==> config.mk <==
export PLATFORM = asap7
export DESIGN_NAME = spi_master
export DESIGN_NICKNAME = d
export VERILOG_FILES = /design/src/rtl/spi_pkg.sv /design/src/rtl/spi_clk_div.sv /design/src/rtl/spi_master.sv
export SDC_FILE = /design/constraint.sdc
export NUM_CORES = 1
export LEC_CHECK = 0
export ABC_AREA = 1
export BUFFER_PORTS_ARGS = -buffer_cell BUFx2_ASAP7_75t_R
export CAP_MARGIN = 20
export CORE_ASPECT_RATIO = 0.9
export CORE_MARGIN = 1
export CORE_UTILIZATION = 55
export CORNER = TC
export CTS_CLUSTER_DIAMETER = 8
export DETAILED_ROUTE_END_ITERATION = 10
export PLACE_DENSITY = 0.77
export SETUP_SLACK_MARGIN = 10.0
export SYNTH_ARGS = -nofsm -noshare
export SYNTH_HDL_FRONTEND = slang
export SYNTH_SLANG_ARGS = --single-unit
==> constraint.sdc <==
# times in ps, capacitances in fF
create_clock -name clk -period 690 [get_ports clk]
set_clock_uncertainty 10 [all_clocks]
set_input_delay 103.5 -clock clk [delete_from_list [all_inputs] [get_ports clk]]
set_output_delay 103.5 -clock clk [all_outputs]
set_load 1 [all_outputs]
==> src/rtl/spi_pkg.sv <==
// rtl/spi_pkg.sv - shared types for the SPI master
//
// Contents:
//   spi_state_t    : transfer sequencer states
//   spi_mode_t     : CPOL/CPHA pair captured at transfer start
//   is_sample_edge : selects whether an SCLK edge samples MISO or drives MOSI
package spi_pkg;

  typedef enum logic [1:0] {
    IDLE,
    SETUP,
    XFER,
    HOLD
  } spi_state_t;

  typedef struct packed {
    logic cpol;
    logic cpha;
  } spi_mode_t;

  // With cpha=0 data is sampled on the leading edge; with cpha=1 on the
  // trailing edge. The other edge of each pair is the drive edge.
  function automatic logic is_sample_edge(input logic leading, input logic cpha);
    return leading ^ cpha;
  endfunction

endpackage

==> src/rtl/spi_clk_div.sv <==
// rtl/spi_clk_div.sv - half-period tick generator for SCLK
//
// Ports:
//   clk  : system clock
//   rst  : synchronous active-high reset
//   en   : count enable; the counter is held at zero while low
//   tick : one-cycle pulse on the last cycle of every CLK_DIV-cycle period
module spi_clk_div #(
  parameter int CLK_DIV = 4
) (
  input  logic clk,
  input  logic rst,
  input  logic en,
  output logic tick
);

  // A single-cycle divider still needs a one-bit counter to stay legal.
  localparam int CW = (CLK_DIV > 1) ? $clog2(CLK_DIV) : 1;
  localparam logic [CW-1:0] LAST = CW'(CLK_DIV - 1);

  logic [CW-1:0] cnt;

  always_ff @(posedge clk) begin
    if (rst || !en) begin
      cnt <= '0;
    end else if (cnt == LAST) begin
      cnt <= '0;
    end else begin
      cnt <= cnt + 1'b1;
    end
  end

  // Combinational so the first period after en rises is exactly CLK_DIV long.
  assign tick = en && (cnt == LAST);

endmodule

==> src/rtl/spi_master.sv <==
// rtl/spi_master.sv - single-word SPI master, all CPOL/CPHA modes, MSB first
//
// Ports:
//   clk, rst          : system clock, synchronous active-high reset
//   start             : transfer request, honoured only while idle
//   tx_data           : word to send, captured when start is accepted
//   cpol, cpha        : SPI mode, captured when start is accepted
//   rx_data           : last received word, updated with done
//   busy              : transfer in progress
//   done              : one-cycle pulse when the transfer finishes
//   sclk, ss, mosi    : SPI clock, active-low select, master-out data
//   miso              : master-in data (not synchronised here)
module spi_master
  import spi_pkg::*;
#(
  parameter int DATA_W  = 8,
  parameter int CLK_DIV = 4
) (
  input  logic              clk,
  input  logic              rst,
  input  logic              start,
  input  logic [DATA_W-1:0] tx_data,
  input  logic              cpol,
  input  logic              cpha,
  output logic [DATA_W-1:0] rx_data,
  output logic              busy,
  output logic              done,
  output logic              sclk,
  output logic              ss,
  output logic              mosi,
  input  logic              miso
);

  localparam int EW = $clog2(2 * DATA_W + 1);
  localparam logic [EW-1:0] LAST_EDGE = EW'(2 * DATA_W - 1);

  spi_state_t        state;
  spi_mode_t         mode_q;
  logic [DATA_W-1:0] tx_sh;
  logic [DATA_W-1:0] rx_sh;
  logic [EW-1:0]     edge_cnt;
  logic              tick;
  logic              div_en;
  logic              leading;

  assign div_en = (state != IDLE);

  // Edges alternate leading/trailing starting with a leading edge at 0.
  assign leading = ~edge_cnt[0];

  spi_clk_div #(
    .CLK_DIV(CLK_DIV)
  ) u_clk_div (
    .clk (clk),
    .rst (rst),
    .en  (div_en),
    .tick(tick)
  );

  always_ff @(posedge clk) begin
    if (rst) begin
      state    <= IDLE;
      mode_q   <= '0;
      tx_sh    <= '0;
      rx_sh    <= '0;
      edge_cnt <= '0;
      rx_data  <= '0;
      busy     <= 1'b0;
      done     <= 1'b0;
      sclk     <= 1'b0;
      ss       <= 1'b1;
      mosi     <= 1'b0;
    end else begin
      done <= 1'b0;
      case (state)
        IDLE: begin
          // Track the live polarity so the line already rests at the
          // right level when a transfer begins.
          sclk <= cpol;
          if (start) begin
            state       <= SETUP;
            mode_q.cpol <= cpol;
            mode_q.cpha <= cpha;
            ss          <= 1'b0;
            busy        <= 1'b1;
            edge_cnt    <= '0;
            rx_sh       <= '0;
            if (!cpha) begin
              // cpha=0 needs the MSB valid before the first leading edge.
              mosi  <= tx_data[DATA_W-1];
              tx_sh <= {tx_data[DATA_W-2:0], 1'b0};
            end else begin
              mosi  <= 1'b0;
              tx_sh <= tx_data;
            end
          end
        end

        SETUP: begin
          sclk <= mode_q.cpol;
          if (tick) begin
            state <= XFER;
          end
        end

        XFER: begin
          if (tick) begin
            sclk     <= ~sclk;
            edge_cnt <= edge_cnt + 1'b1;
            if (is_sample_edge(leading, mode_q.cpha)) begin
              rx_sh <= {rx_sh[DATA_W-2:0], miso};
            end else if (edge_cnt != LAST_EDGE) begin
              // The final trailing edge of cpha=0 has no further bit to send.
              mosi  <= tx_sh[DATA_W-1];
              tx_sh <= {tx_sh[DATA_W-2:0], 1'b0};
            end
            if (edge_cnt == LAST_EDGE) begin
              state <= HOLD;
            end
          end
        end

        HOLD: begin
          sclk <= mode_q.cpol;
          if (tick) begin
            state   <= IDLE;
            ss      <= 1'b1;
            busy    <= 1'b0;
            done    <= 1'b1;
            rx_data <= rx_sh;
          end
        end

        default: begin
          state <= IDLE;
        end
      endcase
    end
  end

endmodule
### Word-level counts from Yosys, hierarchy flattened

Index checks and enable logic that the tools add are counted.

* multiplexer cells: 34
* bitwise logic cells: 4
* reductions and logical operators: 17
* $add $sub $neg: 2
* eq/ne operators: 14

Operators by type and width (number)
* $mux W8: 8
* $pmux W8 S2: 2
* $ne A2 B2 Y1 const B: 8
* $mux W1: 11
* $mux W2: 5
* $mux W5: 2
* $pmux W5 S2: 1
* $reduce_and A5 Y1: 2
* $pmux W2 S4: 1
* $eq A2 B2 Y1 const B: 3
* $pmux W1 S2: 3
* $reduce_and A3 Y1: 2
* $reduce_bool A2 Y1: 3
* $reduce_or A2 Y1: 3
* $add A5 B1 Y5 const B: 1
* $eq A5 B4 Y1 const B: 1
* $ne A5 B4 Y1 const B: 1
* $reduce_and A2 Y1: 2
* $reduce_and A4 Y1: 1
* $not A1 Y1: 3
* $pmux W1 S3: 1
* $add A2 B1 Y2 const B: 1
* $eq A2 B1 Y1 const B: 1
* $logic_not A2 Y1: 1
* 4 further kinds: 4

* logic and storage cells: 84
* input bits: 14
* flip-flop bits (word level): 40

### Depth between registers and ports, before layout

Gate-level depths: netlist of the first run.

* depth after elaboration: 5
* gate-level depth with buffers: 8

### Cells and area by module

From an unflattened synthesis of the first run, not the netlist that was laid out.

* cell total of the unflattened synthesis: 267
* area, all modules: 33.111 um^2

By module, submodules not included
* spi_master: area each 31.799 um^2, times used 1, sequential area each 11.081 um^2, cells an instance 256
* spi_clk_div: area each 1.312 um^2, times used 1, sequential area each 0.583 um^2, cells an instance 11

### Worst setup path before layout of the first run

Ideal clock, no wire load.

* path type: input-to-reg
* start point: input port cpha
* end point: register tx_sh[1]
* required time: 659.5 ps
* slack: 422.4 ps
* data arrival time: 237.2 ps
* cell stages on the path: 6
* path buffers: 2
* cell sequence: BUFx2 BUFx2 AO21x1 AOI21x1 OAI21x1 NOR2x2

* word-level cells in the longest chain between the ends: 3

Ends and longest elaborated chain
* from (decl): line spi_master.sv:24 `input logic cpha,`
* $mux W8: line spi_master.sv:88 `if (!cpha) begin`
* $mux W8: line spi_master.sv:80 `if (start) begin`
* $pmux W8 S2: line spi_master.sv:75 `case (state)`
* to (signal assigned): line spi_master.sv:91 `tx_sh <= {tx_data[DATA_W-2:0], 1'b0};`
* to (signal assigned): line spi_master.sv:94 `tx_sh <= tx_data;`
* to (signal assigned): line spi_master.sv:115 `tx_sh <= {tx_sh[DATA_W-2:0], 1'b0};`
* to (decl): line spi_master.sv:39 `logic [DATA_W-1:0] tx_sh;`

Every way passes these cells. The select of a mux whose other input is x is not followed.
A chain may end at the register's enable or synchronous reset.

### Worst setup path after layout of the first run

* start point: register state[0]
* end point: register rx_sh[3]

* word-level cells in the longest chain between the ends: 4

Ends and longest elaborated chain
* from (decl): line spi_master.sv:37 `spi_state_t state;`
* from (signal assigned): line spi_master.sv:62 `state <= IDLE;`
* from (signal assigned): line spi_master.sv:81 `state <= SETUP;`
* from (signal assigned): line spi_master.sv:102 `state <= XFER;`
* $reduce_bool A2 Y1: line spi_master.sv:46 `assign div_en = (state != IDLE);`
* $logic_and A1 B1 Y1: line spi_clk_div.sv:34 `assign tick = en && (cnt == LAST);`
* $ne A2 B2 Y1 (no source line)
* $reduce_and A4 Y1 (no source line)
* to (signal assigned): line spi_master.sv:111 `rx_sh <= {rx_sh[DATA_W-2:0], miso};`
* to (decl): line spi_master.sv:40 `logic [DATA_W-1:0] rx_sh;`

Several ways; a longest one is shown, not always the timed one.

==> results of run 1 <==
-- report_power, final --
part / switching [mW] / internal (mW) / leakage, nW / total [mW]
logic: 0.0128 / 0.00803 / 17.6 / 0.0208
clock network: 0.0223 / 0.0221 / 1.09 / 0.0444
registers: 0.00152 / 0.0708 / 8.86 / 0.0723
-- cells by family (layout without fill, tap and decap cells) --
kind of cell / count (synthesis) / after routing
xor+xnor: 1 / 1
simple gates: 95 / 95
flops: 40 / 40
buf+inv: 55 / 79
compound gates: 62 / 62
-- path summary, 6_finish.rpt --
path	from	slack, ps	endpoint
max	state[0]$_SDFFE_PP0P_	360	rx_sh[3]$_SDFFE_PP0P_
min	rx_data[0]$_SDFFE_PP0P_	40	rx_data[0]$_SDFFE_PP0P_
max reg2reg	state[0]$_SDFFE_PP0P_	360	rx_sh[3]$_SDFFE_PP0P_
min reg2reg	rx_data[0]$_SDFFE_PP0P_	40	rx_data[0]$_SDFFE_PP0P_
-- worst max-delay path: stages (launching register included) --
cell	delay [ps]
DFFHQNx1	88
NAND2x2	85
NOR2x2	41
AO21x1	59
NAND2x1	25
AOI21x1	12
-- placed cells by master (no fill, tap or decap), drive strengths merged, types with 3 or more instances in the layout --
master and count:
OAI21 15, DFFHQN 40, AOI21 16, OR3 3, AO21 14, NAND2 31
OA21 4, AND3 8, OAI22 9, AND2 8, NOR2 43, INV 45
BUF 34
-- synthesized netlist by cell type (4+ instances only) --
master / n / area [um2]
OA21x2: 4 / 0.408
AND2x2: 7 / 0.612
AOI21x1: 16 / 1.87
INVx1: 40 / 1.75
OAI21x1: 15 / 1.75
NOR2x2: 14 / 2.04
DFFHQNx1: 40 / 11.7
INVx2: 4 / 0.233
BUFx2: 7 / 0.510
AO21x1: 14 / 1.22
NAND2x1: 29 / 2.54
OAI22x1: 9 / 1.31
NOR2x1: 29 / 2.54
AND3x1: 8 / 0.700
-- registers in the layout, summed over array words and instances (netlist names) --
register / count
u_clk_div.cnt: 2
ss: 1
mosi: 1
edge_cnt: 5
tx_sh: 8
rx_data: 8
sclk: 1
busy: 1
mode_q: 2
done: 1
state: 2
rx_sh: 8
-- through the flow --
stage / hold WS, ps / util [%]
floorplan: 40.0 / -
global placement: 41.1 / 61.1
detailed placement: 41.7 / 61.1
CTS: 40.7 / 62.7
global route: 41.5 / 62.7
finish: 39.9 / 62.7
-- cell type report --
type	count	area share, %
timing repair buffer	26	5.46
clock buffer	8	2.56
multi-input combinational	158	48.0
inverter	45	6.01
tap	52	4.37
sequential	40	33.6
-- layer usage --
layer  wire (um)  global-route usage (%)
M7             0                       0
M2           196                    14.8
M5            16                    2.16
M4            37                    2.65
M6             0                       0
M3           210                    12.2
==> results.py, run 1 <==
metrics = {
    "status": {
        "status": "completed",
    },
    "synth": {
        "syn_nets": 267,
        "synth-xor-area-share_pct": 0.512,
        "async_reset_ff_share_pct": 0,
        "synth_area_um2": 31.3,
        "synth-simple-area-share_pct": 30.2,
        "ys_seq_elements": 40,
        "synth_comb_area_leader": "simple AND/OR/NAND/NOR gates",
        "yosys_warnings": 1,
        "synth.yosys.seq_area_share_pct": 37.3,
        "syn_avg_cell_area_um2": 0.124,
        "synth_flop_cell": "DFFHQNx1",
        "syn_inst": 253,
        "synth_fa_ha_area_share_pct": 0,
        "synth_compound_area_share_pct": 22.5,
        "synth_cell_types": 24,
    },
    "layout": {
        "seqCellArea_um2": 11.7,
        "nFillCells": 313,
        "drive_gt1_share_pct": 25.3,
        "final_nets": 290,
        "fin_cells": 329,
        "area_delta_synth_final_pct": 10.9,
        "num_antenna_cells": 0,
        "final_area_um2": 34.7,
        "multi_input_area_um2": 16.7,
    },
    "critical_path": {
        "crit_arrival_ps": 369,
        "required_ps": 729,
        "end_kind": "register",
        "worstRegToRegCells": 5,
        "crit_fanout": 25,
        "cp-start-kind": "register",
        "crit_type": "reg -> reg",
    },
    "cts": {
        "htree_levels": 2,
        "cts_max_path_buffers": 2,
        "clk_pin_slew_ps": 39,
        "cts_resized": 0,
        "cts_hold_buf": 0,
        "cts_tree": "done",
        "clock-sinks": 40,
        "cts_root_buf": "BUFx2",
        "cts_buffers": 5,
        "cts_setup_buffers": 0,
        "clock_latency_ps": 55,
    },
    "route": {
        "drcViolationCount": 0,
        "wl_per_cell_um": 1.40,
        "drt_first_iter_violations": 37,
        "dr.pass1.iters": 3,
        "vias_per_cell": 5.87,
        "drt_wl_total_um": 461,
        "num_vias": 1931,
        "ant_nets": 0,
    },
    "timing": {
        "max_freq_mhz": 3030,
        "rsz0062_at_grt": "false",
        "worst_pin_slew_ps": 169,
        "setup_viol": 0,
        "hold_viol": 0,
        "fin_crit_sh_pct": 47.8,
        "final.min_clock_period_ps": 330,
        "maxSlewViolCount": 0,
        "finalSetupTns_ps": 0,
        "max-slew-margin-rel_pct": 47.1,
        "setup_slack_ps": 360,
    },
    "floorplan": {
        "die_w_um": 9.95,
        "die_y_um": 9.16,
        "dieArea_um2": 91.1,
        "initial_core_util_pct": 56.6,
        "core_um2": 55.3,
        "rows": 26,
        "io_pins": 27,
    },
    "power_and_ir_drop": {
        "p_total_uw": 138,
        "p_per_area_mw_per_mm2": 3960,
        "irDropWorstVdd_uv": 964,
        "p_leak_nw": 27.5,
    },
    "global_route": {
        "track_usage_pct": 6.53,
        "grt_overflow": 0,
        "grt_max_degree": 26,
        "grt_pass1_vias": 1860,
        "grt_pass1_wl_um": 778,
    },
    "placed_design": {
        "numPortBuffers": 26,
        "placed_area_um2": 33.8,
        "hpwl_um": 348,
        "placedCellCount": 321,
        "pre_cts_ws_ps": 314,
        "place_congestion": 0.529,
    },
    "worst_hold_path": {
        "hold_depth": 1,
        "hold_path_class": "reg -> reg",
    },
    "run": {
        "maxCapViolations": 0,
    },
}
No activity file was read; power rests on OpenSTA's default activity.
==> run 2, diff against run 1 <==
CORE_UTILIZATION = 53   (was 55)
PLACE_DENSITY = 0.78   (was 0.77)
clock period = 300 ps   (was 690 ps; I/O delays follow)
==> run 2 against run 1 <==
Effect of this change: critical path depth grew 1; non-clock buffer count grew 7; flip-flop and latch count is the same; via count is essentially flat; utilization shrank 0.51 points; cell area grew 1.2%; count of clock-buffer cells in the layout shrank 2.
==> results.py, run 2 (synthesis gave the netlist of run 1 again) <==
metrics = {
    "global_route": {
        "grt_pass1_wl_um": 803,
        "grt_overflow": 0,
        "track_usage_pct": 6.75,
        "grt_max_degree": 25,
        "grt_pass1_vias": 1858,
    },
    "cts": {
        "cts_tree": "done",
        "clk_pin_slew_ps": 37,
        "clock_latency_ps": 56,
        "cts_setup_buffers": 0,
        "clock-sinks": 40,
        "cts_root_buf": "BUFx2",
        "htree_levels": 2,
        "cts_buffers": 5,
        "cts_max_path_buffers": 2,
    },
    "critical_path": {
        "path_cells": "NAND2x1 > NOR2x2 > INVx2 > OA21x2 > NAND2x1 > AOI21x1",
        "cp_num_buf_inv": 1,
        "crit_fanout": 8,
        "max_stage_delay_ps": 87,
        "end_kind": "register",
        "crit_type": "reg -> reg",
        "crit_slowest_cell": "DFFHQNx2",
        "crit_top_cell": "NAND2x1",
        "cp-start-kind": "register",
        "crit_family": "flip-flops",
        "crit_arrival_ps": 302,
        "required_ps": 332,
    },
    "floorplan": {
        "die_w_um": 10.1,
        "dieArea_um2": 93.8,
        "initial_core_util_pct": 55.4,
        "core_um2": 56.5,
        "rows": 26,
        "io_pins": 27,
        "die_y_um": 9.29,
    },
    "route": {
        "drcViolationCount": 0,
        "vias_per_cell": 5.74,
        "dr.pass1.iters": 4,
        "ant_nets": 0,
        "num_vias": 1930,
        "wl_per_cell_um": 1.36,
        "drt_first_iter_violations": 38,
        "drt_wl_total_um": 458,
    },
    "power_and_ir_drop": {
        "p_leak_nw": 28.1,
        "irDropWorstVdd_uv": 2350,
        "p_per_area_mw_per_mm2": 8470,
    },
    "run": {
        "maxCapViolations": 0,
    },
    "timing": {
        "setup_slack_ps": 29.4,
        "max_freq_mhz": 3700,
        "setup_viol": 0,
        "worst_pin_slew_ps": 115,
        "hold_ws_ps": 10.1,
        "final.min_clock_period_ps": 271,
        "maxSlewViolCount": 0,
        "fin_crit_sh_pct": 90.2,
        "finalSetupTns_ps": 0,
        "max-slew-margin-rel_pct": 64.0,
        "hold_viol": 0,
        "rsz0062_at_grt": "false",
    },
    "layout": {
        "drive_gt1_share_pct": 27.5,
        "area_delta_synth_final_pct": 12.3,
        "num_antenna_cells": 0,
        "final_nets": 297,
        "mostFrequentLayoutCells": "INVx1, DFFHQNx1, BUFx2",
        "reg.largest.list": "rx_data (8), rx_sh (8), tx_sh (8)",
        "final_common_cell": "INVx1",
    },
    "worst_hold_path": {
        "hold_path_class": "in -> reg",
    },
    "placed_design": {
        "place_congestion": 0.507,
        "hpwl_um": 346,
        "numPortBuffers": 26,
        "pre_cts_ws_ps": 24.8,
    },
    "status": {
        "status": "completed",
    },
}
==> run 2: cell types whose count changed in the layout (fill, tap and decap cells not counted) <==
cell / previous run / this run
BUFx3: 0 / 4
BUFx10: 2 / 0
BUFx2: 31 / 33
BUFx6f: 0 / 1
DFFHQNx1: 40 / 39
DFFHQNx2: 0 / 1
INVx3: 0 / 1
INVx5: 1 / 2
==> run 2: routing by layer <==
metal / share of wire [%] / GRT usage (%) / wire (um)
M5: 3.9 / 2.97 / 18
M7: 0 / 0 / 0
M6: 0.44 / 0 / 2
M4: 7.2 / 2.77 / 33
M2: 44 / 15.8 / 201
M3: 44 / 11.8 / 202
==> run 2: layout make-up <==
type	instances	area (um2)
sequential	40	11.7
tap	52	1.52
multi-input combinational	158	16.7
clock buffer	6	0.481
fill	319	21.3
inverter	45	2.08
clock inverter	2	0.175
timing repair buffer	33	2.54
==> run 2: worst reg2reg max path: stages (launching register included) <==
cell	delay, ps
DFFHQNx2	87
NAND2x1	38
NOR2x2	32
INVx2	19
OA21x2	42
NAND2x1	17
AOI21x1	13
==> run 2: repair_timing <==
item,in CTS,in global routing
hold endpoints to repair,3,0
endpoints found under the setup margin,0,4
hold buffers,2,0
resized for setup,0,1
==> run 2: metrics by stage <==
step | instances | total power, mW | instance area [um2] | util (%)
after global placement | 326 | 0.222 | 34.3 | 60.8
after detailed placement | 326 | 0.223 | 34.3 | 60.8
final | 336 | 0.298 | 35.1 | 62.2
after global routing | 336 | 0.307 | 35.1 | 62.2
after floorplan | 253 | 0.216 | 31.3 | -
after CTS | 336 | 0.300 | 35.1 | 62.2
==> run 2: final timing paths <==
| kind | depth (start not counted) | end | slack (ps) | from |
|---|---|---|---|---|
| setup / recovery | 6 | rx_sh[2]$_SDFFE_PP0P_ | 29 | state[0]$_SDFFE_PP0P_ |
| hold / removal | 3 | edge_cnt[2]$_SDFFE_PP0P_ | 10 | rst |
| setup reg to reg | 6 | rx_sh[2]$_SDFFE_PP0P_ | 29 | state[0]$_SDFFE_PP0P_ |
| hold reg to reg | 1 | rx_data[1]$_SDFFE_PP0P_ | 40 | rx_data[1]$_SDFFE_PP0P_ |
==> run 2: report_power, final <==
group          internal, mW  switching (mW)
Combinational        0.0196          0.0298
Sequential            0.163         0.00350
Clock                0.0266          0.0552
==> run 3, diff against run 2 <==
BUFFER_PORTS_ARGS = -buffer_cell BUFx3_ASAP7_75t_R   (was -buffer_cell BUFx2_ASAP7_75t_R)
==> run 3 against run 2 <==
Effect of this change: largest power group unchanged; critical endpoint is now rx_sh[7]$_SDFFE_PP0P_; non-clock buffer count unchanged; critical path type unchanged; combinational power up 3%; register-to-register slack worse by 4 ps.
==> results.py, run 3 (synthesis gave the netlist of run 1 again) <==
metrics = {
    "power_and_ir_drop": {
        "clkPwrFrac_pct": 27.2,
        "p_int_uw": 207,
        "seqPwrFrac_pct": 55.7,
        "pwr-share-comb_pct": 17.1,
        "p_sw_share_pct": 30.7,
        "p_per_area_mw_per_mm2": 8410,
        "p_leak_nw": 29.3,
        "irDropWorstVdd_uv": 2520,
        "switchingPower_uw": 91.7,
    },
    "layout": {
        "reg.largest.list": "rx_data (8), rx_sh (8), tx_sh (8)",
        "final_nets": 297,
        "final_common_cell": "INVx1",
        "utilization_pct": 62.9,
        "drive_gt1_share_pct": 27.5,
        "mostFrequentLayoutCells": "INVx1, DFFHQNx1, BUFx3",
        "area_delta_synth_final_pct": 13.4,
        "fin_cells": 336,
        "num_antenna_cells": 0,
    },
    "cts": {
        "cts_setup_buffers": 0,
        "cts_buffers": 5,
        "cts_max_path_buffers": 2,
        "clock-sinks": 40,
        "cts_root_buf": "BUFx2",
        "clk_pin_slew_ps": 41,
        "clock_latency_ps": 56,
        "cts_tree": "done",
        "htree_levels": 2,
    },
    "timing": {
        "setup_slack_ps": 25.7,
        "worst_pin_slew_ps": 115,
        "final.min_clock_period_ps": 274,
        "max_freq_mhz": 3650,
        "hold_viol": 0,
        "finalSetupTns_ps": 0,
        "maxSlewViolCount": 0,
        "hold_ws_ps": 9.88,
        "max-slew-margin-rel_pct": 64.2,
        "setup_viol": 0,
        "rsz0062_at_grt": "false",
        "fin_crit_sh_pct": 91.4,
    },
    "route": {
        "num_vias": 1978,
        "drt_wl_total_um": 458,
        "ant_nets": 0,
        "vias_per_cell": 5.89,
        "drt_first_iter_violations": 20,
        "dr.pass1.iters": 3,
        "drcViolationCount": 0,
        "wl_per_cell_um": 1.36,
    },
    "critical_path": {
        "path_cells": "NAND2x1 > NOR2x2 > INVx2 > OA21x2 > NAND2x1 > AOI21x1",
        "crit_fanout": 8,
        "required_ps": 330,
        "crit_arrival_ps": 304,
        "cp.depth": 6,
        "crit_top_cell": "NAND2x1",
        "worstRegToRegCells": 6,
        "cp_num_buf_inv": 1,
        "crit_family": "flip-flops",
        "cp-start-kind": "register",
        "end_kind": "register",
        "max_stage_delay_ps": 88,
        "crit_type": "reg -> reg",
        "crit_slowest_cell": "DFFHQNx2",
    },
    "placed_design": {
        "numPortBuffers": 26,
        "place_congestion": 0.512,
        "placedCellCount": 326,
        "hpwl_um": 346,
        "pre_cts_ws_ps": 23.0,
    },
    "global_route": {
        "grt_overflow": 0,
        "grt_pass1_wl_um": 792,
        "grt_pass1_vias": 1806,
        "track_usage_pct": 6.47,
        "grt_max_degree": 25,
    },
    "run": {
        "maxCapViolations": 0,
    },
    "floorplan": {
        "die_y_um": 9.29,
        "io_pins": 27,
        "dieArea_um2": 93.8,
        "rows": 26,
        "die_w_um": 10.1,
        "core_um2": 56.5,
        "initial_core_util_pct": 55.4,
    },
    "worst_hold_path": {
        "hold_path_class": "in -> reg",
        "hold_depth": 3,
    },
    "status": {
        "status": "completed",
    },
}
## run 3: cell types whose count changed in the layout (fill, tap and decap cells not counted), sizes merged
| cell | delta |
|---|---|
| INV | +1 |
| BUF | -1 |
## run 3: area by class of cell
| cell class | count | area [um2] |
|---|---|---|
| clock buffers | 5 | 0.365 |
| clock inverters | 3 | 0.277 |
| fillers | 324 | 21.0 |
| inverters | 45 | 2.08 |
| multi-input cells | 158 | 16.7 |
| flip-flops and latches | 40 | 11.7 |
| well taps | 52 | 1.52 |
| repair buffers | 33 | 2.92 |
## run 3: final timing paths
| path | start | to | slack (ps) |
|---|---|---|---|
| worst max-delay path | state[0]$_SDFFE_PP0P_ | rx_sh[7]$_SDFFE_PP0P_ | 26 |
| worst min-delay path | cpol | mode_q[1]$_SDFFE_PP0P_ | 10 |
| worst max register to register | state[0]$_SDFFE_PP0P_ | rx_sh[7]$_SDFFE_PP0P_ | 26 |
| worst min register to register | rx_sh[7]$_SDFFE_PP0P_ | rx_data[7]$_SDFFE_PP0P_ | 37 |
## run 3: per-layer routing
layer	wire length, um	track usage [%]	part of all wire [%]	vias to the layer above
M5	18	2.16	3.9	0
M3	205	11.6	45	72
M1	-	-	-	851
M4	30	2.77	6.6	18
M2	204	15.2	45	1037
M6	0	0	0	0
M7	0	0	0	-
## run 3: worst min-delay path, cell delays in order
cell and delay [ps]:
BUFx2 15, BUFx3 16, AO22x1 19
## run 3: power by group through the flow
stage / sequential [mW] / clock (mW) / combinational [mW]
2_1_floorplan: 0.173 / 0 / 0.0428
4_1_cts: 0.166 / 0.0824 / 0.0514
3_5_place_dp: 0.173 / 0 / 0.0508
3_3_place_gp: 0.173 / 0 / 0.0505
5_1_grt: 0.167 / 0.0874 / 0.0535
6_report: 0.166 / 0.0811 / 0.0511
## run 3: metrics by stage
stage | cell area [um2] | total power [mW]
after CTS | 35.5 | 0.300
after global routing | 35.5 | 0.307
after global placement | 34.7 | 0.224
after detailed placement | 34.7 | 0.224
final | 35.5 | 0.299
after floorplan | 31.3 | 0.216
## run 3: repair_timing
action,in CTS,in global routing
resized for setup,0,1
endpoints found under the hold margin,8,0
endpoints found under the setup margin,0,8
hold buffers,2,0
